`src/rtl/mux_pkg.sv`:
```
// Shared constants and width helpers for the arbitrated mux family.
package mux_pkg;

    localparam int unsigned MODE_FIXED = 0;
    localparam int unsigned MODE_RR    = 1;

    function automatic int unsigned clog2(input int unsigned n);
        int unsigned r;
        r = 0;
        while ((32'd1 << r) < n) r++;
        return r;
    endfunction

    // Select index width; a single-channel mux still carries a 1-bit index.
    function automatic int unsigned sel_width(input int unsigned channels);
        return (channels > 1) ? clog2(channels) : 1;
    endfunction

endpackage

```
`src/rtl/mux_arb_n_rr_arbiter.sv`:
```
// One-hot arbiter: fixed priority or round-robin with a pointer that moves only on transfer.
module rr_arbiter
    import mux_pkg::*;
#(
    parameter  int unsigned CHANNELS = 4,
    parameter  int unsigned MODE     = MODE_RR,
    localparam int unsigned SW       = sel_width(CHANNELS)
) (
    input  logic                clk,
    input  logic                rstn,
    input  logic [CHANNELS-1:0] req,
    input  logic                advance,
    output logic [CHANNELS-1:0] grant,
    output logic [SW-1:0]       grant_idx
);

    logic [SW-1:0] r_ptr;
    logic [SW-1:0] w_base;
    logic          w_found;

    assign w_base = (MODE == MODE_RR) ? r_ptr : '0;

    // Two ordered passes implement the wrap: indices at/after the base first, then from 0.
    always_comb begin
        grant     = '0;
        grant_idx = '0;
        w_found   = 1'b0;
        for (int unsigned k = 0; k < CHANNELS; k++) begin
            if (!w_found && req[k] && (SW'(k) >= w_base)) begin
                grant[k]  = 1'b1;
                grant_idx = SW'(k);
                w_found   = 1'b1;
            end
        end
        for (int unsigned k = 0; k < CHANNELS; k++) begin
            if (!w_found && req[k]) begin
                grant[k]  = 1'b1;
                grant_idx = SW'(k);
                w_found   = 1'b1;
            end
        end
    end

    always_ff @(posedge clk or negedge rstn) begin
        if (!rstn) begin
            r_ptr <= '0;
        end else if (advance && (MODE == MODE_RR)) begin
            r_ptr <= (grant_idx == SW'(CHANNELS - 1)) ? '0 : grant_idx + 1'b1;
        end
    end

endmodule

```
`src/rtl/mux_arb_n.sv`:
```
// N-channel arbitrated mux with valid/ready handshake and a single registered output stage.
module mux_arb_n
    import mux_pkg::*;
#(
    parameter  int unsigned BITS     = 32,
    parameter  int unsigned CHANNELS = 4,
    parameter  int unsigned MODE     = MODE_RR,
    localparam int unsigned SW       = sel_width(CHANNELS)
) (
    input  logic                     clk,
    input  logic                     rstn,
    input  logic [CHANNELS-1:0]      in_valid,
    input  logic [CHANNELS*BITS-1:0] in_data,
    output logic [CHANNELS-1:0]      in_ready,
    output logic                     out_valid,
    output logic [BITS-1:0]          out_data,
    output logic [SW-1:0]            out_sel,
    input  logic                     out_ready
);

    logic                r_out_valid;
    logic [BITS-1:0]     r_out_data;
    logic [SW-1:0]       r_out_sel;

    logic                w_load;
    logic                w_xfer;
    logic [CHANNELS-1:0] w_grant;
    logic [SW-1:0]       w_grant_idx;
    logic [BITS-1:0]     w_data;

    assign w_load   = ~r_out_valid | out_ready;
    assign in_ready = w_grant & {CHANNELS{w_load & rstn}};
    assign w_xfer   = |(in_valid & in_ready);

    rr_arbiter #(
        .CHANNELS (CHANNELS),
        .MODE     (MODE)
    ) u_arb (
        .clk       (clk),
        .rstn      (rstn),
        .req       (in_valid),
        .advance   (w_xfer),
        .grant     (w_grant),
        .grant_idx (w_grant_idx)
    );

    // AND-OR select: a non-granted channel is masked to zero, so its X never reaches the output.
    always_comb begin
        w_data = '0;
        for (int unsigned k = 0; k < CHANNELS; k++) begin
            w_data = w_data | (in_data[k*BITS +: BITS] & {BITS{w_grant[k]}});
        end
    end

    always_ff @(posedge clk or negedge rstn) begin
        if (!rstn) begin
            r_out_valid <= 1'b0;
            r_out_data  <= '0;
            r_out_sel   <= '0;
        end else if (w_load) begin
            if (w_xfer) begin
                r_out_valid <= 1'b1;
                r_out_data  <= w_data;
                r_out_sel   <= w_grant_idx;
            end else begin
                r_out_valid <= 1'b0;
            end
        end
    end

    assign out_valid = r_out_valid;
    assign out_data  = r_out_data;
    assign out_sel   = r_out_sel;

endmodule

```
`config.mk`:
```
export PLATFORM = ihp-sg13g2
export DESIGN_NAME = mux_arb_n
export DESIGN_NICKNAME = d
export VERILOG_FILES = /design/src/rtl/mux_pkg.sv /design/src/rtl/mux_arb_n_rr_arbiter.sv /design/src/rtl/mux_arb_n.sv
export SDC_FILE = /design/constraint.sdc
export NUM_CORES = 1
export LEC_CHECK = 0
export BUFFER_PORTS_ARGS = -buffer_cell sg13g2_buf_2
export CORE_MARGIN = 18
export CORE_UTILIZATION = 31
export CTS_BUF_LIST = sg13g2_buf_16
export DETAILED_ROUTE_END_ITERATION = 10
export SETUP_SLACK_MARGIN = 0.2
export SLEW_MARGIN = 20
export SYNTH_ARGS = -nofsm -noshare
export SYNTH_HDL_FRONTEND = slang
export SYNTH_SLANG_ARGS = --single-unit
```
`constraint.sdc`:
```
create_clock -name clk -period 3.4 [get_ports clk]
set_clock_uncertainty 0.15 [all_clocks]
set_input_delay 0.51 -clock clk [delete_from_list [all_inputs] [get_ports clk]]
set_output_delay 0.51 -clock clk [all_outputs]
set_load 0.005 [all_outputs]
```
==> flow_metrics.tcl, run 1 <==
set metrics [dict create \
    num_antenna_cells 0 \
    crit_type "in2out" \
    yosysUniqueCellTypes 23 \
    worstPathCellList "buf_2 > or2_1 > a221oi_1 > nor2b_2 > buf_2" \
    metal3_wirelength_mm 7.29 \
    ys_ff_latch 37 \
    design_area_mm2 0.00706 \
    reg2regPathDepth 8 \
    placed_cell_area_mm2 0.00664 \
    cpMaxStageDelayCell "a221oi_1" \
    dieArea_mm2 0.0274 \
    max_stage_delay_ps 440 \
    crit_top_cell "buf_2" \
    synth_nets 568 \
    vias_per_cell 5.53 \
    maxCapViolations 0 \
    cp.depth 5 \
    post_drt_wl_per_cell_um 25.6 \
    antenna_found_initial 0 \
    syn_to_final_growth_pct 35.8 \
    start_util_pct 31.3 \
    r2r-start "u_arb.r_ptr[1]" \
    grt.overflow.total 0 \
    setup_viol 0 \
    cts.clk_slew.worst_paths_ps 20 \
    rsz0062_at_grt "false" \
    grt_pass1_wl_mm 23.6 \
    synth_area_mm2 0.00520 \
    grt_pass1_vias 3445 \
    cts_buffer_depth 2 \
    holdPathStages 2 \
    cp_max_fo 7 \
    postCtsSetupBuffers 0 \
    holdBufCountCts 0 \
    cp.buffers_inverters 2 \
    syn_inst 433 \
    power.leakage_nw 635 \
    tap_cells 0 \
    routed_wl_mm 16.1 \
    ant_nets 0 \
    final_common_cell "buf_2" \
    hold_ws_ps 128 \
    cts_tree "built" \
    htreeDepth 3 \
    p_per_area_mw_per_mm2 264 \
    min_from "out_data[20]" \
    grt_max_degree 9 \
    core-area_mm2 0.0166 \
    worst_slew_pin_slew_ps 504 \
    cp.required_ps 2740 \
    metal2Wirelength_mm 8.06 \
    cts_resized 0 \
    hpwl_mm 13.5 \
    max_freq_mhz 464 \
    timing.rr.end "out_data[5]" \
    r2r_slack_ps 1480 \
    drc 0 \
    endpoint_kind "output pin" \
    syn_area_per_cell_um2 12.0 \
    cp-start-kind "input pin" \
    ys_seq_area_share_pct 34.8 \
    dr_wl_metal4_um 686 \
    io_pins 174 \
    vias 3468 \
    grt_usage_pct 7.71 \
    hold_viol 0 \
    fin_tns_setup_ps 0 \
    period_needed_ps 2160 \
    outcome "finished clean" \
    period_share_pct 63.4 \
    drv_slew 0 \
    layout-drive-gt1-share_pct 29.5 \
    mostFrequentLayoutCells "buf_2 (173), inv_1 (103), a21oi_1 (67), buf_1 (44), dfrbpq_1 (37)" \
    die_x_um 166 \
    firstDrtPassIters 5 \
    slew_headroom_pct 79.9 \
    synthFlopType "dfrbpq_1" \
    cts_buffers 9 \
    crit_family "compound AO/OA/AOI/OAI gates" \
    hold_path_class "reg2reg" \
    clock_latency_ps 160 \
    vdd_drop_max_mv 2.25 \
    place_congestion 0.596 \
    worstPathArrival_ps 1500 \
    fin_nets 761 \
    ys_warn_count 1 \
    hold_end "out_data[20]" \
    port_buffers 173 \
    drt_iter0_markers 194 \
    drv_fanout 0 \
    clkSinkCount 37 \
    row_count 34 \
    cts_root_buf "buf_16" \
    die_height_um 166 \
]
## through the flow
stage	total power [mW]	utilization [%]	setup slack, ps	std cells
finish	1.87	42.6	1240	627
global route	1.97	42.6	1160	627
CTS	1.88	42.6	1230	627
detailed placement	1.34	40.0	1210	615
global placement	1.32	40.0	1300	615
floorplan	1.12	-	1640	433
## power breakdown
group	total [mW]	switching (mW)	internal (mW)
clock	0.537	0.150	0.386
sequential	0.817	0.0482	0.769
combinational	0.512	0.275	0.237
total	1.87	0.473	1.39
## cell usage after synthesis, types with 3 or more instances
cell type,instances,area share (%)
o21ai_1,36,6.3
nand2_1,33,4.6
dfrbpq_1,37,35
buf_1,7,0.98
buf_2,16,2.8
a21o_1,4,0.98
nand2b_1,4,0.70
nor4_1,33,6.9
buf_4,3,0.84
nor3_1,33,5.8
a21oi_1,67,12
or2_1,3,0.52
inv_1,100,10
nor2_1,5,0.70
buf_8,9,4.1
and2_1,35,6.1
## area by class of cell
cell class / instances / area [um2]
inverters: 100 / 544
fillers: 1081 / 9530
flip-flops and latches: 37 / 1810
clock buffers: 9 / 408
multi-input cells: 261 / 2390
clock inverters: 3 / 16.3
repair buffers: 217 / 1890
## logic make-up after synthesis
logic type             Yosys count  synth area share, %
buffers and inverters          135                 19.1
DFF                             37                 34.8
AOI/OAI and AO/OA              109                 19.5
and+or+nand+nor                152                 26.5
## sequential cells by signal, indices dropped and copies added (netlist names)
signal,flops
u_arb.r_ptr,2
out_data,32
out_valid,1
out_sel,2
## tightest hold or removal path, delay by kind of cell (launching register included)
kind / cells / cell delay (ps)
flops: 1 / 170
compound gates: 1 / 40
simple gates: 1 / 30
## worst max-delay path by stage
stage                               to   startpoint  slack (ps)
after CTS                  in_ready[1]  in_valid[0]        1230
after global placement     out_data[5]  in_valid[2]        1300
after detailed placement  out_data[29]  in_valid[2]        1210
after global routing       in_ready[0]  in_valid[2]        1160
final                      in_ready[1]  in_valid[0]        1240
after floorplan            in_ready[1]  in_valid[3]        1640
## routing by layer
layer | vias up | GRT usage (%) | share of wire [%]
Metal1 | 1802 | - | -
Metal2 | 1526 | 19.1 | 50
Metal4 | 3 | 0.0506 | 4.3
Metal5 | - | 0 | 0.12
Metal3 | 137 | 12.4 | 45
Note: power is estimated with default switching activity, not from simulation.
==> run 2: changes to the inputs <==
- clock period: 3.4 -> 1.8 ns (I/O delays scaled with it)
==> flow_metrics.tcl, run 2 (synthesis gave the netlist of run 1 again) <==
set metrics [dict create \
    cp.required_ps 1380 \
    crit_family "buffers and inverters" \
    core-area_mm2 0.0166 \
    cp_max_fo 8 \
    drt_iter0_markers 180 \
    max_stage_delay_ps 180 \
    cp.depth 6 \
    max_freq_mhz 663 \
    dieArea_mm2 0.0274 \
    power.leakage_nw 621 \
    cts_root_buf "buf_16" \
    grt_max_degree 9 \
    die_x_um 166 \
    die_height_um 166 \
    crit_top_cell "buf_2" \
    cts_buffers 9 \
    place_congestion 0.596 \
    rsz0062_at_grt "true" \
    vias_per_cell 5.45 \
    fin_nets 778 \
    p_per_area_mw_per_mm2 495 \
    worstPathArrival_ps 1090 \
    crit_start "u_arb.r_ptr[1]" \
    min_from "out_data[23]" \
    place_inst 628 \
    outcome "finished clean" \
    vias 3510 \
    period_share_pct 83.8 \
    cts.clk_slew.worst_paths_ps 20 \
    final_common_cell "buf_2" \
    drc 0 \
    hold_viol 0 \
    fin_tns_setup_ps 0 \
    port_buffers 173 \
    row_count 34 \
    hpwl_mm 13.9 \
    firstDrtPassIters 4 \
    syn_to_final_growth_pct 39.4 \
    grt_pass1_vias 3670 \
    antenna_found_initial 0 \
    post_drt_wl_per_cell_um 25.7 \
    r2r-start "u_arb.r_ptr[1]" \
    crit_type "reg2out" \
    htreeDepth 3 \
    cts_buffer_depth 2 \
    slew_headroom_pct 90.8 \
    cp-start-kind "register" \
    clkSinkCount 37 \
    worstPathCellList "buf_8 > a21o_1 > a221oi_1 > buf_2 > nor2b_2 > buf_2" \
    clock_latency_ps 160 \
    start_util_pct 31.3 \
    worst_slew_pin_slew_ps 232 \
    grt_usage_pct 8.05 \
    cts_tree "built" \
    num_antenna_cells 0 \
    endpoint_kind "output pin" \
    vdd_drop_max_mv 7.23 \
    reg2regPathDepth 8 \
    layout-drive-gt1-share_pct 31.4 \
    cp.buffers_inverters 3 \
    nFillCells 1092 \
    routed_wl_mm 16.6 \
    holdBufCountCts 0 \
    maxCapViolations 0 \
    period_needed_ps 1510 \
    grt.overflow.total 0 \
    drv_slew 0 \
    mostFrequentLayoutCells "buf_2 (185), inv_1 (103), a21oi_1 (67), buf_1 (46)" \
    holdPathStages 2 \
    drv_fanout 0 \
    setup_viol 0 \
    grt_pass1_wl_mm 24.5 \
    cpMaxStageDelayCell "dfrbpq_2" \
    instances_no_fill 644 \
    tap_cells 0 \
    ant_nets 0 \
    hold_path_class "reg2reg" \
    largest_reg_flops 32 \
    io_pins 174 \
]
## run 2: cell count changes in the layout (fill, tap and decap cells not counted)
cell / previous run / this run
dfrbpq_1: 37 / 36
a21o_2: 0 / 1
buf_4: 0 / 1
a21o_1: 4 / 3
buf_8: 0 / 2
dfrbpq_2: 0 / 1
buf_2: 173 / 185
buf_1: 44 / 46
## run 2: metrics by stage
step           utilization, %  area (um2)  hold slack (ps)  power [mW]  setup WS (ps)
3_5_place_dp             40.8        6770              125        2.56            164
4_1_cts                  43.4        7210              132        3.59            220
2_1_floorplan               -        5200              120        2.11            523
6_report                 43.7        7250              130        3.59            292
3_3_place_gp             40.8        6770              123        2.53            193
5_1_grt                  43.7        7250              143        3.78            185
## run 2: final cells by class
class                           count  area, um2  share of cell area [%]
Multi-Input combinational cell    261       2400                    33.0
Timing Repair Buffer              234       2070                    28.6
Sequential cell                    37       1810                    25.0
Inverter                          100        544                    7.51
Clock buffer                        9        408                    5.63
Clock inverter                      3       16.3                   0.225
## run 2: path summary, 6_finish.rpt
check,to,slack [ps]
min reg2reg,out_data[23],130
min in group asynchronous,out_data[17],210
min,out_data[23],130
max in group asynchronous,out_sel[1],730
max reg2reg,out_data[26],320
max,in_ready[1],290
## run 2: layer usage
metal   track usage (%)  wire length (um)
Metal5                0                 0
Metal4           0.0674               393
Metal3             13.1              7620
Metal2             19.8              8560
## run 2: where the power goes
| part | internal, mW | switching [mW] |
|---|---|---|
| clock network | 0.730 | 0.288 |
| logic | 0.490 | 0.528 |
| registers | 1.45 | 0.0966 |
## run 2: what timing repair did
action / in CTS / in global routing
endpoints found under the setup margin: 3 / 27
gates cloned: 0 / 0
pin swaps: 1 / 1
setup buffers: 1 / 3
gates resized for setup: 2 / 6
## run 2: worst reg2reg max path: stages (launching register included)
cell      delay [ps]
dfrbpq_2         180
buf_8             80
and2_1            70
o21ai_1          150
buf_2            180
buf_2            170
a21oi_1           90
nor4_1           190
o21ai_1           80
==> run 3: changes to the inputs <==
- clock period: 1.8 -> 1.3 ns (I/O delays scaled with it)
==> flow_metrics.tcl, run 3 (synthesis gave the netlist of run 1 again) <==
set metrics [dict create \
    outcome "finished with violations" \
    violations "setup timing" \
    crit_type "reg2reg" \
    post_drt_wl_per_cell_um 25.4 \
    grt_pass1_wl_mm 25.4 \
    vias_per_cell 5.38 \
    cp.required_ps 1190 \
    final_util_pct 52.1 \
    rsz0062_at_grt "true" \
    slew_headroom_pct 90.0 \
    drv_slew 0 \
    die_height_um 166 \
    setup_viol 35 \
    clkSinkCount 37 \
    fin_nets 817 \
    worstPathArrival_ps 1300 \
    cp_max_fo 6 \
    largest_reg_flops 32 \
    hold_path_class "in2reg" \
    period_share_pct 108 \
    hold_viol 0 \
    drt_iter0_markers 190 \
    start_util_pct 31.3 \
    maxCapViolations 0 \
    drv_fanout 0 \
    placed_cell_area_mm2 0.00734 \
    power.leakage_nw 561 \
    instances_no_fill 683 \
    tap_cells 0 \
    vias 3677 \
    worst_slew_pin_slew_ps 252 \
    drc 0 \
    period_needed_ps 1410 \
    place_congestion 0.555 \
    cp-start-kind "register" \
    power_mw 5.59 \
    ant_nets 0 \
    hpwl_mm 13.5 \
    design_area_mm2 0.00864 \
    firstDrtPassIters 4 \
    mostFrequentLayoutCells "buf_2 (192), inv_1 (103), a21oi_1 (48), buf_1 (40), o21ai_1 (36)" \
    cts_tree "built" \
    timing.final.ws_setup_ps -110 \
    core-area_mm2 0.0166 \
    layout-drive-gt1-share_pct 44.1 \
    die_x_um 166 \
    grt.overflow.total 0 \
    clock_latency_ps 160 \
    grt_usage_pct 8.23 \
    num_antenna_cells 0 \
    htreeDepth 3 \
    cts_root_buf "buf_16" \
    grt_max_degree 9 \
    antenna_found_initial 0 \
    cts_buffers 9 \
    p_per_area_mw_per_mm2 647 \
    syn_to_final_growth_pct 66.2 \
    cts_buffer_depth 2 \
    endpoint_kind "register" \
    routed_wl_mm 17.4 \
    vdd_drop_max_mv 13.9 \
    row_count 34 \
    io_pins 174 \
    hold_ws_ps 105 \
    grt_pass1_vias 3799 \
    cts.clk_slew.worst_paths_ps 20 \
    final_common_cell "buf_2" \
    max_freq_mhz 709 \
    place_inst 644 \
    port_buffers 173 \
    dieArea_mm2 0.0274 \
    holdBufCountCts 0 \
]
-- run 3: final cells by class --
type	count	area, um2
Clock buffer	9	408
Fill cell	1002	7950
Inverter	100	544
Sequential cell	37	1820
Timing Repair Buffer	273	3010
Clock inverter	3	16.3
Multi-Input combinational cell	261	2840
-- run 3: final timing paths --
check	from	endpoint	slack (ps)	cells after the start
max	u_arb.r_ptr[1]	u_arb.r_ptr[1]	-110	9
min	out_ready	out_valid	100	3
max reg2reg	u_arb.r_ptr[1]	u_arb.r_ptr[1]	-110	9
min reg2reg	out_data[13]	out_data[13]	130	2
max in group asynchronous	rstn	out_data[28]	420	3
min in group asynchronous	rstn	out_data[11]	260	2
-- run 3: timing repair --
action | CTS | global route
setup buffers | 24 | 3
hold endpoints to repair | 0 | 0
gates resized for setup | 68 | 7
pin swaps | 43 | 20
endpoints found under the setup margin | 40 | 41
-- run 3: stage by stage --
step	setup WS (ps)	setup TNS, ps
3_3_place_gp	-61.3	-990
2_1_floorplan	168	0
6_report	-110	-1870
4_1_cts	-59.3	-282
5_1_grt	-159	-3840
3_5_place_dp	-116	-2190
-- run 3: power breakdown --
part           internal, mW  switching, mW
logic                  1.12          0.891
registers              2.01          0.134
clock network          1.01          0.416
total                  4.15           1.44
-- run 3: worst max-delay path: stages, from the launching register on --
cell and delay (ps):
dfrbpq_2 200, buf_1 90, a221oi_1 230, buf_4 170, nor2b_2 120, buf_1 90
buf_1 60, buf_1 60, buf_1 60, or3_1 60
-- run 3: per-layer routing --
metal	wire, um	track usage (%)	vias to the layer above
Metal5	26	0	-
Metal4	592	0.135	3
Metal3	7180	12.4	109
Metal2	9550	21.4	1648
Metal1	-	-	1917
